`src/rtl/syndrome_pkg.sv`:
```
// Shared types and defaults for the fault-dictionary syndrome collector.
package syndrome_pkg;

  localparam int TST_COUNT_DEF = 370;
  localparam int DW_DEF        = 9;

  typedef enum logic [1:0] {
    IDLE,
    COLLECT,
    DONE
  } state_t;

  // "No detection yet" marker for first_det: all ones at the given index width.
  function automatic int unsigned first_none(input int iw);
    return (32'd1 << iw) - 32'd1;
  endfunction

endpackage

```
`src/rtl/syndrome_collector_if.sv`:
```
// Response-pair input channel and syndrome result channel of the collector.
interface syndrome_collector_if #(
  parameter int TST_COUNT = 370,
  parameter int DW        = 9
);
  localparam int IW = $clog2(TST_COUNT);

  logic                 start;
  logic                 resp_valid;
  logic                 resp_ready;
  logic                 resp_last;
  logic [DW-1:0]        good_resp;
  logic [DW-1:0]        fault_resp;
  logic                 syn_valid;
  logic                 syn_ready;
  logic [TST_COUNT-1:0] syndrome;
  logic                 detected;
  logic [IW:0]          det_count;
  logic [IW-1:0]        first_det;
  logic [IW:0]          vec_count;
  logic                 overrun;

  modport master (
    output start, resp_valid, resp_last, good_resp, fault_resp, syn_ready,
    input  resp_ready, syn_valid, syndrome, detected, det_count, first_det,
           vec_count, overrun
  );

  modport slave (
    input  start, resp_valid, resp_last, good_resp, fault_resp, syn_ready,
    output resp_ready, syn_valid, syndrome, detected, det_count, first_det,
           vec_count, overrun
  );

endinterface

```
`src/rtl/syn_index_counter.sv`:
```
// Vector counter: count doubles as vec_count, its low bits as the syndrome index.
module syn_index_counter #(
  parameter int TST_COUNT = 370,
  parameter int IW        = $clog2(TST_COUNT)
) (
  input  logic          clk,
  input  logic          rst_n,
  input  logic          clear,
  input  logic          inc,
  output logic [IW:0]   count,
  output logic [IW-1:0] index,
  output logic          terminal
);

  // NOTE: sequential state uses non-blocking assignments so every flop samples pre-edge values.
  always_ff @(posedge clk or negedge rst_n) begin
    if (!rst_n) begin
      count <= '0;
    end else if (clear) begin
      count <= '0;
    end else if (inc) begin
      count <= count + (IW+1)'(1);
    end
  end

  assign index    = count[IW-1:0];
  assign terminal = (count == (IW+1)'(TST_COUNT - 1));

endmodule

```
`src/rtl/syndrome_collector.sv`:
```
// Collects one fault's per-vector mismatch bits and detection statistics,
// then offers the result on a valid/ready channel.
module syndrome_collector
  import syndrome_pkg::*;
#(
  parameter int TST_COUNT = TST_COUNT_DEF,
  parameter int DW        = DW_DEF
) (
  input logic              clk,
  input logic              rst_n,
  syndrome_collector_if.slave bus
);

  localparam int IW = $clog2(TST_COUNT);
  localparam logic [IW-1:0] FIRST_NONE = IW'(first_none(IW));

  state_t        state;
  logic          accept;
  logic          clear;
  logic          mismatch;
  logic          terminal;
  logic [IW-1:0] index;
  logic [IW:0]   count;

  // A start pulse while collecting wins over the beat presented in the same cycle.
  assign accept   = (state == COLLECT) && bus.resp_valid && bus.resp_ready && !bus.start;
  assign clear    = bus.start && (state != DONE);
  // Case inequality so X/Z on either response is reported as a detection.
  assign mismatch = (bus.good_resp !== bus.fault_resp);

  syn_index_counter #(
    .TST_COUNT (TST_COUNT),
    .IW        (IW)
  ) u_index (
    .clk      (clk),
    .rst_n    (rst_n),
    .clear    (clear),
    .inc      (accept),
    .count    (count),
    .index    (index),
    .terminal (terminal)
  );

  assign bus.vec_count = count;
  assign bus.detected  = |bus.syndrome;

  // NOTE: the wide syndrome register is reset so a reset mid-collection leaves no stale bits.
  always_ff @(posedge clk or negedge rst_n) begin
    if (!rst_n) begin
      state          <= IDLE;
      bus.resp_ready <= 1'b0;
      bus.syn_valid  <= 1'b0;
      bus.syndrome   <= '0;
      bus.det_count  <= '0;
      bus.first_det  <= FIRST_NONE;
      bus.overrun    <= 1'b0;
    end else if (clear) begin
      state          <= COLLECT;
      bus.resp_ready <= 1'b1;
      bus.syndrome   <= '0;
      bus.det_count  <= '0;
      bus.first_det  <= FIRST_NONE;
      bus.overrun    <= 1'b0;
    end else begin
      unique case (state)
        COLLECT: begin
          if (accept) begin
            bus.syndrome[index] <= mismatch;
            if (mismatch) begin
              bus.det_count <= bus.det_count + (IW+1)'(1);
              if (bus.first_det == FIRST_NONE) bus.first_det <= index;
            end
            if (bus.resp_last || terminal) begin
              state          <= DONE;
              bus.resp_ready <= 1'b0;
              bus.syn_valid  <= 1'b1;
              bus.overrun    <= !bus.resp_last;
            end
          end
        end
        DONE: begin
          if (bus.syn_ready) begin
            state         <= IDLE;
            bus.syn_valid <= 1'b0;
          end
        end
        default: ;
      endcase
    end
  end

endmodule

```
`src/flat_wrapper.sv`:
```
// flat-port wrapper written by rule: the top's interface ports become plain ports
module syndrome_collector_flat import syndrome_pkg::*;
#(
  parameter int TST_COUNT = TST_COUNT_DEF,
  parameter int DW        = DW_DEF
)
  (clk, rst_n, bus_start, bus_resp_valid, bus_resp_last, bus_good_resp, bus_fault_resp, bus_syn_ready, bus_resp_ready, bus_syn_valid, bus_syndrome, bus_detected, bus_det_count, bus_first_det, bus_vec_count, bus_overrun);
  syndrome_collector_if #(.TST_COUNT(TST_COUNT), .DW(DW)) bus_i ();
  input logic clk;
  input logic rst_n;
  input wire logic [$bits(bus_i.start)-1:0] bus_start;
  input wire logic [$bits(bus_i.resp_valid)-1:0] bus_resp_valid;
  input wire logic [$bits(bus_i.resp_last)-1:0] bus_resp_last;
  input wire logic [$bits(bus_i.good_resp)-1:0] bus_good_resp;
  input wire logic [$bits(bus_i.fault_resp)-1:0] bus_fault_resp;
  input wire logic [$bits(bus_i.syn_ready)-1:0] bus_syn_ready;
  output wire logic [$bits(bus_i.resp_ready)-1:0] bus_resp_ready;
  output wire logic [$bits(bus_i.syn_valid)-1:0] bus_syn_valid;
  output wire logic [$bits(bus_i.syndrome)-1:0] bus_syndrome;
  output wire logic [$bits(bus_i.detected)-1:0] bus_detected;
  output wire logic [$bits(bus_i.det_count)-1:0] bus_det_count;
  output wire logic [$bits(bus_i.first_det)-1:0] bus_first_det;
  output wire logic [$bits(bus_i.vec_count)-1:0] bus_vec_count;
  output wire logic [$bits(bus_i.overrun)-1:0] bus_overrun;
  assign bus_i.start = bus_start;
  assign bus_i.resp_valid = bus_resp_valid;
  assign bus_i.resp_last = bus_resp_last;
  assign bus_i.good_resp = bus_good_resp;
  assign bus_i.fault_resp = bus_fault_resp;
  assign bus_i.syn_ready = bus_syn_ready;
  assign bus_resp_ready = bus_i.resp_ready;
  assign bus_syn_valid = bus_i.syn_valid;
  assign bus_syndrome = bus_i.syndrome;
  assign bus_detected = bus_i.detected;
  assign bus_det_count = bus_i.det_count;
  assign bus_first_det = bus_i.first_det;
  assign bus_vec_count = bus_i.vec_count;
  assign bus_overrun = bus_i.overrun;
  syndrome_collector #(.TST_COUNT(TST_COUNT), .DW(DW)) u_core (.clk(clk), .rst_n(rst_n), .bus(bus_i));
endmodule
```
`config.mk`:
```
export PLATFORM = ihp-sg13g2
export DESIGN_NAME = syndrome_collector_flat
export DESIGN_NICKNAME = d
export VERILOG_FILES = /design/src/rtl/syndrome_pkg.sv /design/src/rtl/syndrome_collector_if.sv /design/src/rtl/syn_index_counter.sv /design/src/rtl/syndrome_collector.sv /design/src/flat_wrapper.sv
export SDC_FILE = /design/constraint.sdc
export NUM_CORES = 1
export LEC_CHECK = 0
export ABC_AREA = 1
export BUFFER_PORTS_ARGS = -buffer_cell sg13g2_buf_2
export CAP_MARGIN = 20
export CORE_UTILIZATION = 50
export DETAILED_ROUTE_END_ITERATION = 6
export PLACE_DENSITY = 0.72
export SETUP_SLACK_MARGIN = 0.05
export SLEW_MARGIN = 10
export SYNTH_ARGS = -nofsm -noshare
export SYNTH_HDL_FRONTEND = slang
export SYNTH_SLANG_ARGS = --single-unit
```
`constraint.sdc`:
```
create_clock -name clk -period 1.7 [get_ports clk]
set_clock_uncertainty 0.2 [all_clocks]
set_input_delay 0.34 -clock clk [delete_from_list [all_inputs] [get_ports clk]]
set_output_delay 0.34 -clock clk [all_outputs]
set_load 0.03 [all_outputs]
```
# ---- After elaboration in Yosys (flattened, before gate mapping)
# Cells that the tools add are included.
dict set report word_totals {
  input_bits 24
  output_inout_bits 403
  wordCells 81
  register_bits 404
}
dict set report classes {
  add_sub_neg 2
  mux 34
  n_eq_ne 12
  bitwise 1
  n_reduce_logical 22
  n_lt_le_gt_ge 2
}
# cell n
set op_table {}
lappend op_table {{$mux 370} 3}
lappend op_table {{$bwmux 370} 1}
lappend op_table {{$reduce_or 370->1} 1}
lappend op_table {{$mux 10} 6}
lappend op_table {{$mux 9} 5}
lappend op_table {{$add 10x1->10 const B} 2}
lappend op_table {{$mux 1} 12}
lappend op_table {{$reduce_bool 2->1} 6}
lappend op_table {{$eq 10x9->1 const B} 1}
lappend op_table {{$lt 9x10->1 const B} 1}
lappend op_table {{$demux 1 s9} 1}
lappend op_table {{$eq 9x9->1 const B} 1}
lappend op_table {{$ge 9x1->1 const B} 1}
lappend op_table {{$nex 9x9->1} 1}
lappend op_table {{$mux 2} 4}
lappend op_table {{$reduce_and 4->1} 2}
lappend op_table {{$ne 2x2->1 const B} 3}
lappend op_table {{$ne 3x2->1 const B} 2}
lappend op_table {{$reduce_and 3->1} 2}
lappend op_table {{$logic_and 1x1->1} 5}
lappend op_table {{$reduce_and 5->1} 1}
lappend op_table {{$pmux 2 s2} 1}
lappend op_table {{$ne 3x1->1 const B} 1}
lappend op_table {{$reduce_bool 3->1} 1}
lappend op_table {{8 further kinds} 9}

# ---- Longest topological paths before layout
# Gate-level depths: netlist of run 1.
dict set report depth {
  ltp_word 8
  mapped_depth 13
  mapped_depth_nobuf 11
}

# ---- Cells and area by module
# A second synthesis of run 1 with hierarchy kept.
dict set report hier_totals {
  hier_cells 2312
  area_unflattened_um2 37926.4
}
# module cells_per_inst instances area_each_um2 seq_area_each_um2
set by_module_without_submodules {}
lappend by_module_without_submodules {syndrome_collector 2246 1 36982.9 19301.6}
lappend by_module_without_submodules {syn_index_counter 66 1 943.5 489.9}

# ---- Worst setup path before layout of run 1
# Ideal clock, no wire load.
dict set report synth_timing {
  kind {input -> register}
  from {input bus_resp_valid}
  to {register u_core.bus.syndrome[0] (netlist name)}
  slack_ns 0.183
  t_required_ns 1.378
  n_path_buf 3
  arrival_ns 1.194
  setup_ns 0.122
  cell_stages 11
  cell_sequence {inv_1 nor2_1 nand3_1 buf_4 buf_16 nor2_2 nand2_2 buf_8 nor2_2 o21ai_1 a21oi_2}
}
dict set report synth_via {
  elab_chain_cells 5
}
# element line_no
set synth_rtl {}
lappend synth_rtl {{start: declaration} flat_wrapper.sv:12} ;# input wire logic [$bits(bus_i.resp_valid)-1:0] bus_resp_valid;
lappend synth_rtl {{$logic_and 1x1->1 (3 in a row)} syndrome_collector.sv:26} ;# assign accept = (state == COLLECT) && bus.resp_valid && bus.resp_ready && !bus.start;
lappend synth_rtl {{$reduce_bool 2->1 (no line)} n/a}
lappend synth_rtl {{$reduce_and 2->1 (no line)} n/a}
# Every way passes these cells.
# A chain may end at the register's enable or synchronous reset.

# ---- Final worst setup path of run 1
dict set report layout_timing {
  from {register u_core.bus.syndrome[41] (netlist name)}
  to {output bus_detected}
}
dict set report layout_via {
  elab_chain_cells 1
}
# element line_no
set layout_rtl {}
lappend layout_rtl {{$reduce_or 370->1} syndrome_collector.sv:45} ;# assign bus.detected = |bus.syndrome;
lappend layout_rtl {{end: declaration} flat_wrapper.sv:20} ;# output wire logic [$bits(bus_i.detected)-1:0] bus_detected;
# Every way passes these cells.

==> reports/metrics.yaml, run 1 <==
status: "finished, violations left"
first_pass_iters: 6
power.internal_mw: 18.50
synth_cell_types: 29
finalHoldViolCount: 0
required_ns: 1.16
start_kind: "flop"
numCtsBuffers: 60
taps: 0
worst-endpoint-arrival_ns: 1.69
gp_congestion: 0.5960
first_global_vias: 20664
power.switching_mw: 3.563
synthTopCellsByCount: "a21oi_1, nor2_1, dfrbpq_1, o21ai_1, nand2_1"
violations: "setup timing"
dieHeight_um: 307.1
period_share_pct: 131.3
synthXorXnorAreaFrac_pct: 0.2745
setup_viol_count_final: 1
drv_fanout: 0
via_per_inst: 6.506
final_area_um2: 49220
top_usage_layer: "Metal2"
cts_hold_buf: 0
clock_latency_ns: 0.35
final_util_pct: 67.50
syn_inst: 2301
syn2layout_area_growth_pct: 32.96
drc: 0
fmaxAchievable_mhz: 447.9
finalWirelength_um: 120900
nets: 3383
place.port_buffers: 426
vias: 21880
core_um2: 72910
grt_pass1_wl_um: 169300
grt_max_degree: 9
cpPeakStageDelay_ns: 0.36
nFillCells: 3524
p_seq_share_pct: 59.1
cp_top_family: "simple AND/OR/NAND/NOR gates"
initial_core_util_pct: 50.77
yosys.area.top_type_share_pct: 53.47
clock_path_buffers: 3
period_minus_slack_ns: 2.233
yosys_most_used_dff: "dfrbpq_1"
regArea_um2: 19800
drv_cap: 0
synth_mux_area_share_pct: 0
worst_pin_slew_ns: 0.4013
drive_above_1_share_pct: 29.29
switching_share_pct: 16.15
multi_input_area_um2: 14500
final_antenna_net_count: 0
placementRows: 71
io_pins: 427
yosysSeqAreaShare_pct: 53.47
crit_slowest_cell: "nor4_1"
path_clk_slew_ns: 0.03
dpl.hpwl_um: 97660
ys_top_cells_by_area: "dfrbpq_1, a21oi_1, nor2_1, o21ai_1, nor2_2"
worst-path-buf-inv: 2
final_cells: 3363
synth_most_common_cell: "a21oi_1"
pwr-share-comb_pct: 4.6
die_area_um2: 94300
cts_sinks: 404
synth_compound_area_share_pct: 18.99
synth_comb_area_leader: "simple AND/OR/NAND/NOR gates"
maxSlewViolCount: 0
p_leak_nw: 1857
cts_root_buf: "buf_8"
synth_top_area_cell: "dfrbpq_1"
cts_tree: "done"
fin_hold_ws_ns: 0.03787
finalSetupTns_ns: -0.5325
wl_per_cell_um: 35.96
grtUsagemetal2_pct: 38.41
relSlewSlack_pct: 84.00
hold_path_class: "primary input to flop"
endpoint_kind: "output port"
grt_usage_pct: 16.01
htreeDepth: 3
yosys_warnings: 1
grtUsagemetal3_pct: 25.55
layout_setup_ws_ns: -0.5325
metal4_usage_pct: 1.306
crit_fanout: 2
grt_overflow: 0
p_per_area_nw_per_um2: 448.3
ys_ff_latch: 404
antenna_found_initial: 0
crit_path_cell_trace: "nor4_1 > buf_2 > nand3_1 > nor2_1 > nand2_1 > nor2_1 > nand3_1 > buf_2"
yosys.area_share.simple_pct: 19.17
diodes: 0
synth.avg_cell_area_um2: 16.09
netlist_area_um2: 37020
total_power_mw: 22.07
drt_iter0_drc: 1934
dp_cells: 3268
place_ws_ns: -0.4959
rsz0062_at_grt: "true"
irDropWorstVdd_mv: 10.74
syn-num-nets: 2325
dpl_cell_area_um2: 45450
clockPowerShare_pct: 36.3
die_w_um: 307.1
worstSetupPathType: "flop to output port"
-- timing repair --
item                                    CTS  global route
pin swaps                                 9            31
setup buffers                             8            21
gates cloned                              0             0
endpoints found under the setup margin   29           230
resized for setup                         9           117
-- worst reg2reg max path, stage by stage, from the launching register on --
cell	delay [ns]
dfrbpq_2	0.19
inv_4	0.03
nand2_2	0.06
inv_4	0.03
nand3_1	0.11
buf_8	0.12
nor2_2	0.10
buf_2	0.11
nand2_2	0.08
buf_8	0.13
buf_16	0.10
nor2_2	0.09
o21ai_1	0.09
a21oi_2	0.07
-- path summary, 6_finish.rpt --
kind	startpoint	to	slack [ns]	cells after the start
min in group asynchronous	rst_n	u_core.bus.syndrome[151]	0.15	1
hold / removal	bus_resp_last	u_core.bus.overrun	0.04	4
setup reg to reg	u_core.state[1]	u_core.bus.syndrome[128]	0.06	13
setup / recovery	u_core.bus.syndrome[41]	bus_detected	-0.53	8
hold reg to reg	u_core.bus.syn_valid	u_core.bus.syn_valid	0.09	2
max in group asynchronous	rst_n	u_core.bus.syndrome[48]	0.57	4
-- layer usage --
metal | routed length (um) | up-vias
Metal3 | 53590 | 1207
Metal2 | 57330 | 10462
Metal1 | - | 10183
Metal4 | 9668 | 28
Metal5 | 343 | -
-- logic make-up after synthesis --
| family | Yosys count |
|---|---|
| flops | 404 |
| buf+inv | 253 |
| simple gates | 875 |
| compound gates | 762 |
| xor+xnor | 7 |
-- state kept, by name (all words and copies together) (netlist names) --
register / flops
u_core.bus.det_count: 10
u_core.bus.syn_valid: 1
u_core.bus.syndrome: 370
u_core.u_index.count: 10
u_core.state: 2
u_core.bus.first_det: 9
u_core.bus.overrun: 1
u_core.bus.resp_ready: 1
-- cell type report --
class,instances,area share [%]
flip-flops and latches,404,40.23
clock buffers,65,5.592
repair buffers,1159,23.40
multi-input cells,1644,29.47
clock inverters,1,0.02212
inverters,90,1.287
-- power by group through the flow --
stage	combinational, mW	sequential [mW]	clock [mW]
6_report	1.01	13.0	8.01
3_3_place_gp	0.935	13.2	0
5_1_grt	1.07	13.0	8.29
3_5_place_dp	0.952	13.2	0
4_1_cts	0.956	13.0	7.96
2_1_floorplan	0.474	13.2	0
-- placed cells by master (no fill, tap or decap), types with 16 or more instances in the layout --
| cell | n |
|---|---|
| buf_2 | 518 |
| a21oi_1 | 498 |
| buf_1 | 492 |
| nor2_1 | 443 |
| dfrbpq_1 | 398 |
| o21ai_1 | 231 |
| nor2_2 | 151 |
| nand2_1 | 118 |
| buf_8 | 91 |
| buf_16 | 67 |
| buf_4 | 56 |
| inv_1 | 53 |
| nand3_1 | 42 |
| nor3_1 | 38 |
| a21oi_2 | 31 |
| and2_1 | 22 |
| inv_4 | 22 |
| nand2_2 | 21 |
| inv_2 | 16 |
Note: power is estimated with default switching activity, not from simulation.
==> inputs of run 2 (changes only) <==
ABC_AREA = not set   (was 1)
BUFFER_PORTS_ARGS = not set   (was -buffer_cell sg13g2_buf_2)
DONT_BUFFER_PORTS = 1   (was not set)
PLACE_DENSITY = 0.65   (was 0.72)
==> run 2 against run 1 <==
Against the previous run:
- critical path type unchanged
- sequential cell count unchanged
- the run still ends with setup timing unresolved
- fmax decreased by 12%
- sequential power barely moved
- area after synthesis increased by 5.5%
- utilization fell by 4.2 points
- hold slack better by 0.016 ns
- final area is 1.0% lower
- largest cell class unchanged
==> reports/metrics.yaml, run 2 <==
wl_metal2_um: 59900  # was 57330 um
clock_latency_ns: 0.29  # was 0.35 ns
taps: 0  # unchanged
crit_path_cell_trace: "nor4_2 > buf_4 > nand4_1 > nor4_2 > and4_1 > nand4_1 > buf_4 > buf_8"  # was nor4_1 > buf_2 > nand3_1 > nor2_1 > nand2_1 > nor2_1 > nand3_1 > buf_2
worst_pin_slew_ns: 1.043  # was 0.4013 ns
finalHoldViolCount: 0  # unchanged
cts_tree: "done"  # unchanged
placementRows: 73  # was 71
via_per_inst: 7.452  # was 6.506
r2r-start: "u_core.u_index.count[4]"  # was u_core.state[1]
antenna_found_initial: 0  # unchanged
dpl.hpwl_um: 113600  # was 97660 um
die_w_um: 314.4  # was 307.1 um
grt_overflow: 0  # unchanged
regArea_um2: 20060  # was 19800 um^2
htreeDepth: 3  # unchanged
violations: "setup timing"  # unchanged
crit_fanout: 2  # unchanged
dieHeight_um: 314.4  # was 307.1 um
largest_reg_flops: 370  # unchanged
grt_pass1_wl_um: 191500  # was 169300 um
cpPeakStageDelay_ns: 0.36  # about the same
drive_above_1_share_pct: 25.92  # was 29.29%
fmaxAchievable_mhz: 395.3  # was 447.9 MHz
synth.avg_cell_area_um2: 17.92  # was 16.09 um^2
grt_usage_pct: 18.13  # was 16.01%
yosys_most_used_dff: "dfrbpq_1"  # unchanged
p_leak_nw: 2132  # was 1857 nW
worst-path-buf-inv: 3  # was 2
syn-num-nets: 2203  # was 2325
cts_sinks: 404  # unchanged
multi_input_area_um2: 16030  # was 14500 um^2
status: "finished, violations left"  # unchanged
r2r_setup_slack_ns: 0.05  # was 0.06 ns
netlist_area_um2: 39040  # was 37020 um^2
worst-endpoint-arrival_ns: 1.99  # was 1.69 ns
first_pass_iters: 5  # was 6
synth_most_common_cell: "nor3_1"  # was a21oi_1
startpoint: "u_core.bus.syndrome[132]"  # was u_core.bus.syndrome[41]
endpoint_kind: "output port"  # unchanged
layout_setup_ws_ns: -0.8295  # was -0.5325 ns
syn2layout_area_growth_pct: 24.76  # was 32.96%
worstSetupPathType: "flop to output port"  # unchanged
wl_metal3_um: 66450  # was 53590 um
ys_top_cells_by_area: "dfrbpq_1, nor3_1, mux2_1, a21oi_1, nor3_2"  # was dfrbpq_1, a21oi_1, nor2_1, o21ai_1, nor2_2
synthTopCellsByCount: "nor3_1, dfrbpq_1, a21oi_1, nand2_1, and2_1"  # was a21oi_1, nor2_1, dfrbpq_1, o21ai_1, nand2_1
period_share_pct: 148.8  # was 131.3%
final_cells: 2901  # was 3363
path_clk_slew_ns: 0.02  # was 0.03 ns
top_register: "u_core.bus.syndrome"  # unchanged
syn_inst: 2179  # was 2301
dp_cells: 2808  # was 3268
nFillCells: 3771  # was 3524
yosys.area.top_type_share_pct: 50.70  # was 53.47%
reg_top3: "u_core.bus.syndrome (370), u_core.bus.det_count (10), u_core.u_index.count (10)"  # unchanged
timing.rr.end: "u_core.bus.syndrome[225]"  # was u_core.bus.syndrome[128]
drv_cap: 0  # unchanged
drt_iter0_drc: 2677  # was 1934
hold_path_class: "primary input to async pin"  # was primary input to flop
rsz0062_at_grt: "true"  # unchanged
place.port_buffers: 0  # was 426
final_util_pct: 63.29  # was 67.50%
cp_top_family: "simple AND/OR/NAND/NOR gates"  # unchanged
grt_max_degree: 405  # was 9
ys_ff_latch: 404  # unchanged
cts_root_buf: "buf_16"  # was buf_8
setup_viol_count_final: 1  # unchanged
wl_per_cell_um: 48.86  # was 35.96 um
io_pins: 427  # unchanged
core_um2: 76950  # was 72910 um^2
first_global_vias: 20303  # was 20.66k
p_per_area_nw_per_um2: 462.4  # was 448.3 nW/um^2
numCtsBuffers: 60  # unchanged
wl_metal4_um: 14590  # was 9668 um
synth_cell_types: 37  # was 29
nets: 2921  # was 3383
initial_core_util_pct: 50.73  # was 50.77%
finalWirelength_um: 141800  # was 120900 um
crit_end: "bus_detected"  # unchanged
final_common_cell: "buf_1"  # was buf_2
cp.depth: 8  # unchanged
die_area_um2: 98860  # was 94300 um^2
crit_slowest_cell: "nand4_1"  # was nor4_1
synth_top_area_cell: "dfrbpq_1"  # unchanged
irDropWorstVdd_mv: 11.13  # was 10.74 mV
maxSlewViolCount: 0  # unchanged
diodes: 0  # unchanged
yosys_warnings: 1  # unchanged
start_kind: "flop"  # unchanged
mostFrequentLayoutCells: "buf_1, nor3_1, dfrbpq_1"  # was buf_2, a21oi_1, buf_1
final_antenna_net_count: 0  # unchanged
vias: 21617  # was 21.88k
reg2reg_depth: 6  # was 13
gp_congestion: 0.6137  # was 0.5960
yosysSeqAreaShare_pct: 50.70  # was 53.47%
relSlewSlack_pct: 58.41  # was 84.00%
required_ns: 1.16  # about the same
finalSetupTns_ns: -0.8295  # was -0.5325 ns
clock_path_buffers: 3  # unchanged
period_minus_slack_ns: 2.529  # was 2.233 ns
drc: 0  # unchanged
place_ws_ns: -0.5861  # was -0.4959 ns
drv_fanout: 0  # unchanged
==> run 2: worst reg2reg max path, delay by kind of cell, from the launching register on <==
| kind | cells | stage delay, ns |
|---|---|---|
| and+or+nand+nor | 3 | 0.55 |
| DFF | 1 | 0.24 |
| AOI/OAI and AO/OA | 1 | 0.16 |
| buffers and inverters | 2 | 0.37 |
==> run 2: metrics by stage <==
stage / hold slack, ns / power (mW) / area [um^2]
after floorplan: 0.06252 / 13.69 / 39470
after global placement: 0.07460 / 13.95 / 44840
after detailed placement: 0.08839 / 13.96 / 44840
after CTS: 0.02743 / 22.36 / 48000
after global routing: 0.03027 / 22.81 / 48700
final: 0.05385 / 22.52 / 48700
==> run 2: worst min path at each step <==
stage,end,slack (ns),cells past startpoint
floorplan,u_core.bus.first_det[5],0.06,2
global placement,u_core.bus.first_det[5],0.07,2
detailed placement,u_core.bus.first_det[5],0.09,2
CTS,u_core.state[0],0.03,3
global route,u_core.state[0],0.03,3
finish,u_core.bus.syndrome[231],0.05,0
==> run 2: cell type report <==
| class | instances | share of cell area [%] |
|---|---|---|
| Multi-Input combinational cell | 1475 | 32.92 |
| Sequential cell | 404 | 41.19 |
| Inverter | 21 | 0.2384 |
| Clock buffer | 65 | 6.054 |
| Timing Repair Buffer | 935 | 19.58 |
| Clock inverter | 1 | 0.02235 |
==> run 2: logic make-up (layout without fill, tap and decap cells) <==
| kind of cell | count (synthesis) | after routing | share of synthesized area (%) |
|---|---|---|---|
| AND/OR/NAND/NOR | 1051 | 1051 | 26.11 |
| buffers and inverters | 300 | 1022 | 9.533 |
| flip-flops | 404 | 404 | 50.70 |
| XOR/XNOR | 14 | 14 | 0.5206 |
| AO/OA/AOI/OAI | 290 | 290 | 7.557 |
| multiplexers | 120 | 120 | 5.578 |
==> run 2: what timing repair did <==
item	4_1_cts	5_1_grt
pin swaps	3	15
hold buffers	3	0
endpoints found under the setup margin	68	301
endpoints found under the hold margin	18	0
resized for setup	19	102
setup buffers	3	18
==> run 2: layer usage <==
layer	vias up	share of wire, %	global-route usage, %
Metal1	9471	-	-
Metal2	10508	42	40.86
Metal3	1559	47	30.45
Metal4	79	10	2.101
Metal5	-	0.58	0.1537
==> run 2: power breakdown <==
| group | total [mW] | internal, mW | switching, mW |
|---|---|---|---|
| Clock | 8.61 | 5.56 | 3.05 |
| Sequential | 13.1 | 13.0 | 0.0659 |
| Combinational | 0.803 | 0.296 | 0.507 |
==> inputs of run 3 (changes only) <==
BUFFER_PORTS_ARGS = -buffer_cell sg13g2_buf_2   (was not set)
DONT_BUFFER_PORTS = not set   (was 1)
PLACE_DENSITY = 0.71   (was 0.65)
==> run 3 against run 2 <==
Against the previous run:
- the run still ends with setup timing unresolved
- critical path depth increased by 1
- non-clock buffer count up 509
- power increased by 1.1%
- first-iteration DRC count is 2.9% higher
- critical path type unchanged
- largest power group unchanged
==> reports/metrics.yaml, run 3 (synthesized netlist as in run 2, its figures left out) <==
cts_tree: "done"  # unchanged
die_area_um2: 98860  # unchanged
finalSetupTns_ns: -0.7612  # was -0.8295 ns
period_minus_slack_ns: 2.461  # was 2.529 ns
maxSlewViolCount: 0  # unchanged
layout_setup_ws_ns: -0.7612  # was -0.8295 ns
clockPowerShare_pct: 37.6  # was 38.2%
grt_pass1_wl_um: 205400  # was 191500 um
power.internal_mw: 19.01  # was 18.90 mW
grt_max_degree: 9  # was 405
top_register: "u_core.bus.syndrome"  # unchanged
via_per_inst: 7.138  # was 7.452
drt_iter0_drc: 2754  # was 2677
hold_path_class: "flop to flop"  # was primary input to async pin
switching_share_pct: 16.52  # was 16.07%
dpl_cell_area_um2: 49510  # was 44840 um^2
worst_pin_slew_ns: 0.3903  # was 1.043 ns
grt_usage_pct: 19.03  # was 18.13%
status: "finished, violations left"  # unchanged
initial_core_util_pct: 50.73  # unchanged
drv_cap: 0  # unchanged
mostFrequentLayoutCells: "buf_1, buf_2, nor3_1"  # was buf_1, nor3_1, dfrbpq_1
dpl.hpwl_um: 120600  # was 113600 um
nets: 3430  # was 2921
place_ws_ns: -0.6000  # was -0.5861 ns
power.switching_mw: 3.760  # was 3.618 mW
die_w_um: 314.4  # unchanged
endpoint_kind: "output port"  # unchanged
taps: 0  # unchanged
reg_top3: "u_core.bus.syndrome (370), u_core.bus.det_count (10), u_core.u_index.count (10)"  # unchanged
final_util_pct: 70.27  # was 63.29%
clock_latency_ns: 0.29  # about the same
violations: "setup timing"  # unchanged
crit_fanout: 2  # unchanged
r2r_setup_slack_ns: 0.04  # was 0.05 ns
core_um2: 76950  # unchanged
dieHeight_um: 314.4  # unchanged
worstSetupPathType: "flop to output port"  # unchanged
first_pass_iters: 5  # unchanged
fmaxAchievable_mhz: 406.3  # was 395.3 MHz
cts_root_buf: "buf_16"  # unchanged
antenna_found_initial: 0  # unchanged
grt_overflow: 0  # unchanged
required_ns: 1.16  # about the same
worst-endpoint-arrival_ns: 1.92  # was 1.99 ns
numCtsBuffers: 60  # unchanged
irDropWorstVdd_mv: 7.394  # was 11.13 mV
largest_reg_flops: 370  # unchanged
placementRows: 73  # unchanged
setup_viol_count_final: 1  # unchanged
rsz0062_at_grt: "true"  # unchanged
p_seq_share_pct: 57.5  # was 58.2%
vias: 24342  # was 21.62k
htreeDepth: 3  # unchanged
syn2layout_area_growth_pct: 38.52  # was 24.76%
relSlewSlack_pct: 84.43  # was 58.41%
final_area_um2: 54070  # was 48700 um^2
clock_path_buffers: 3  # unchanged
drive_above_1_share_pct: 37.27  # was 25.92%
cts_sinks: 404  # unchanged
finalHoldViolCount: 0  # unchanged
p_per_area_nw_per_um2: 421.1  # was 462.4 nW/um^2
wl_per_cell_um: 44.07  # was 48.86 um
final_antenna_net_count: 0  # unchanged
diodes: 0  # unchanged
place.port_buffers: 426  # was 0
p_leak_nw: 1906  # was 2132 nW
final_common_cell: "buf_1"  # unchanged
io_pins: 427  # unchanged
drv_fanout: 0  # unchanged
pwr-share-comb_pct: 4.9  # was 3.6%
finalWirelength_um: 150300  # was 141800 um
drc: 0  # unchanged
period_share_pct: 144.8  # was 148.8%
first_global_vias: 22774  # was 20.30k
start_kind: "flop"  # unchanged
gp_congestion: 0.6053  # was 0.6137
path_clk_slew_ns: 0.03  # was 0.02 ns
-- run 3: timing repair --
action / 4_1_cts / 5_1_grt
pin swaps: 7 / 21
setup endpoints to repair: 53 / 256
setup buffers: 10 / 41
hold buffers: 2 / 0
resized for setup: 12 / 159
hold endpoints to repair: 2 / 0
-- run 3: critical path: stages, from the launching register on --
cell	delay, ns
dfrbpq_1	0.20
nor4_2	0.18
nand4_1	0.38
buf_4	0.17
nor4_2	0.10
buf_2	0.11
and4_1	0.16
nand4_1	0.14
buf_4	0.12
buf_8	0.08
-- run 3: final cells by class --
class | count | area (um^2)
clock buffers | 65 | 2948
repair buffers | 1444 | 14700
inverters | 21 | 116.1
flip-flops and latches | 404 | 20050
fillers | 3416 | 22880
clock inverters | 1 | 10.89
multi-input cells | 1475 | 16240
-- run 3: path summary, 6_finish.rpt --
path | end | startpoint | cells after the start
worst max-delay path | bus_detected | u_core.bus.syndrome[221] | 9
worst min-delay path | u_core.state[0] | u_core.state[1] | 1
worst max register to register | u_core.bus.syndrome[52] | u_core.u_index.count[7] | 7
worst min register to register | u_core.state[0] | u_core.state[1] | 1
max in group asynchronous | u_core.bus.syndrome[230] | rst_n | 5
min in group asynchronous | u_core.bus.syndrome[256] | rst_n | 1
-- run 3: routing by layer --
layer | track usage, % | vias up | routed length [um] | part of all wire, %
Metal5 | 0.3458 | - | 1717 | 1.1
Metal3 | 30.37 | 2017 | 65560 | 44
Metal2 | 43.06 | 11689 | 64350 | 43
Metal1 | - | 10498 | - | -
Metal4 | 3.814 | 138 | 18650 | 12
-- run 3: power by group through the flow --
stage / logic [mW] / registers, mW / clock network (mW)
5_1_grt: 1.17 / 13.1 / 8.79
2_1_floorplan: 0.490 / 13.2 / 0
4_1_cts: 1.05 / 13.1 / 8.44
3_5_place_dp: 1.02 / 13.2 / 0
3_3_place_gp: 0.998 / 13.2 / 0
6_report: 1.12 / 13.1 / 8.55
-- run 3: stage by stage --
step	std cells	hold slack, ns	power (mW)
after floorplan	2179	0.06252	13.69
after global placement	3288	0.07653	14.20
after detailed placement	3291	0.08275	14.23
after CTS	3369	0.08978	22.58
after global routing	3410	0.09584	23.06
final	3410	0.08589	22.77
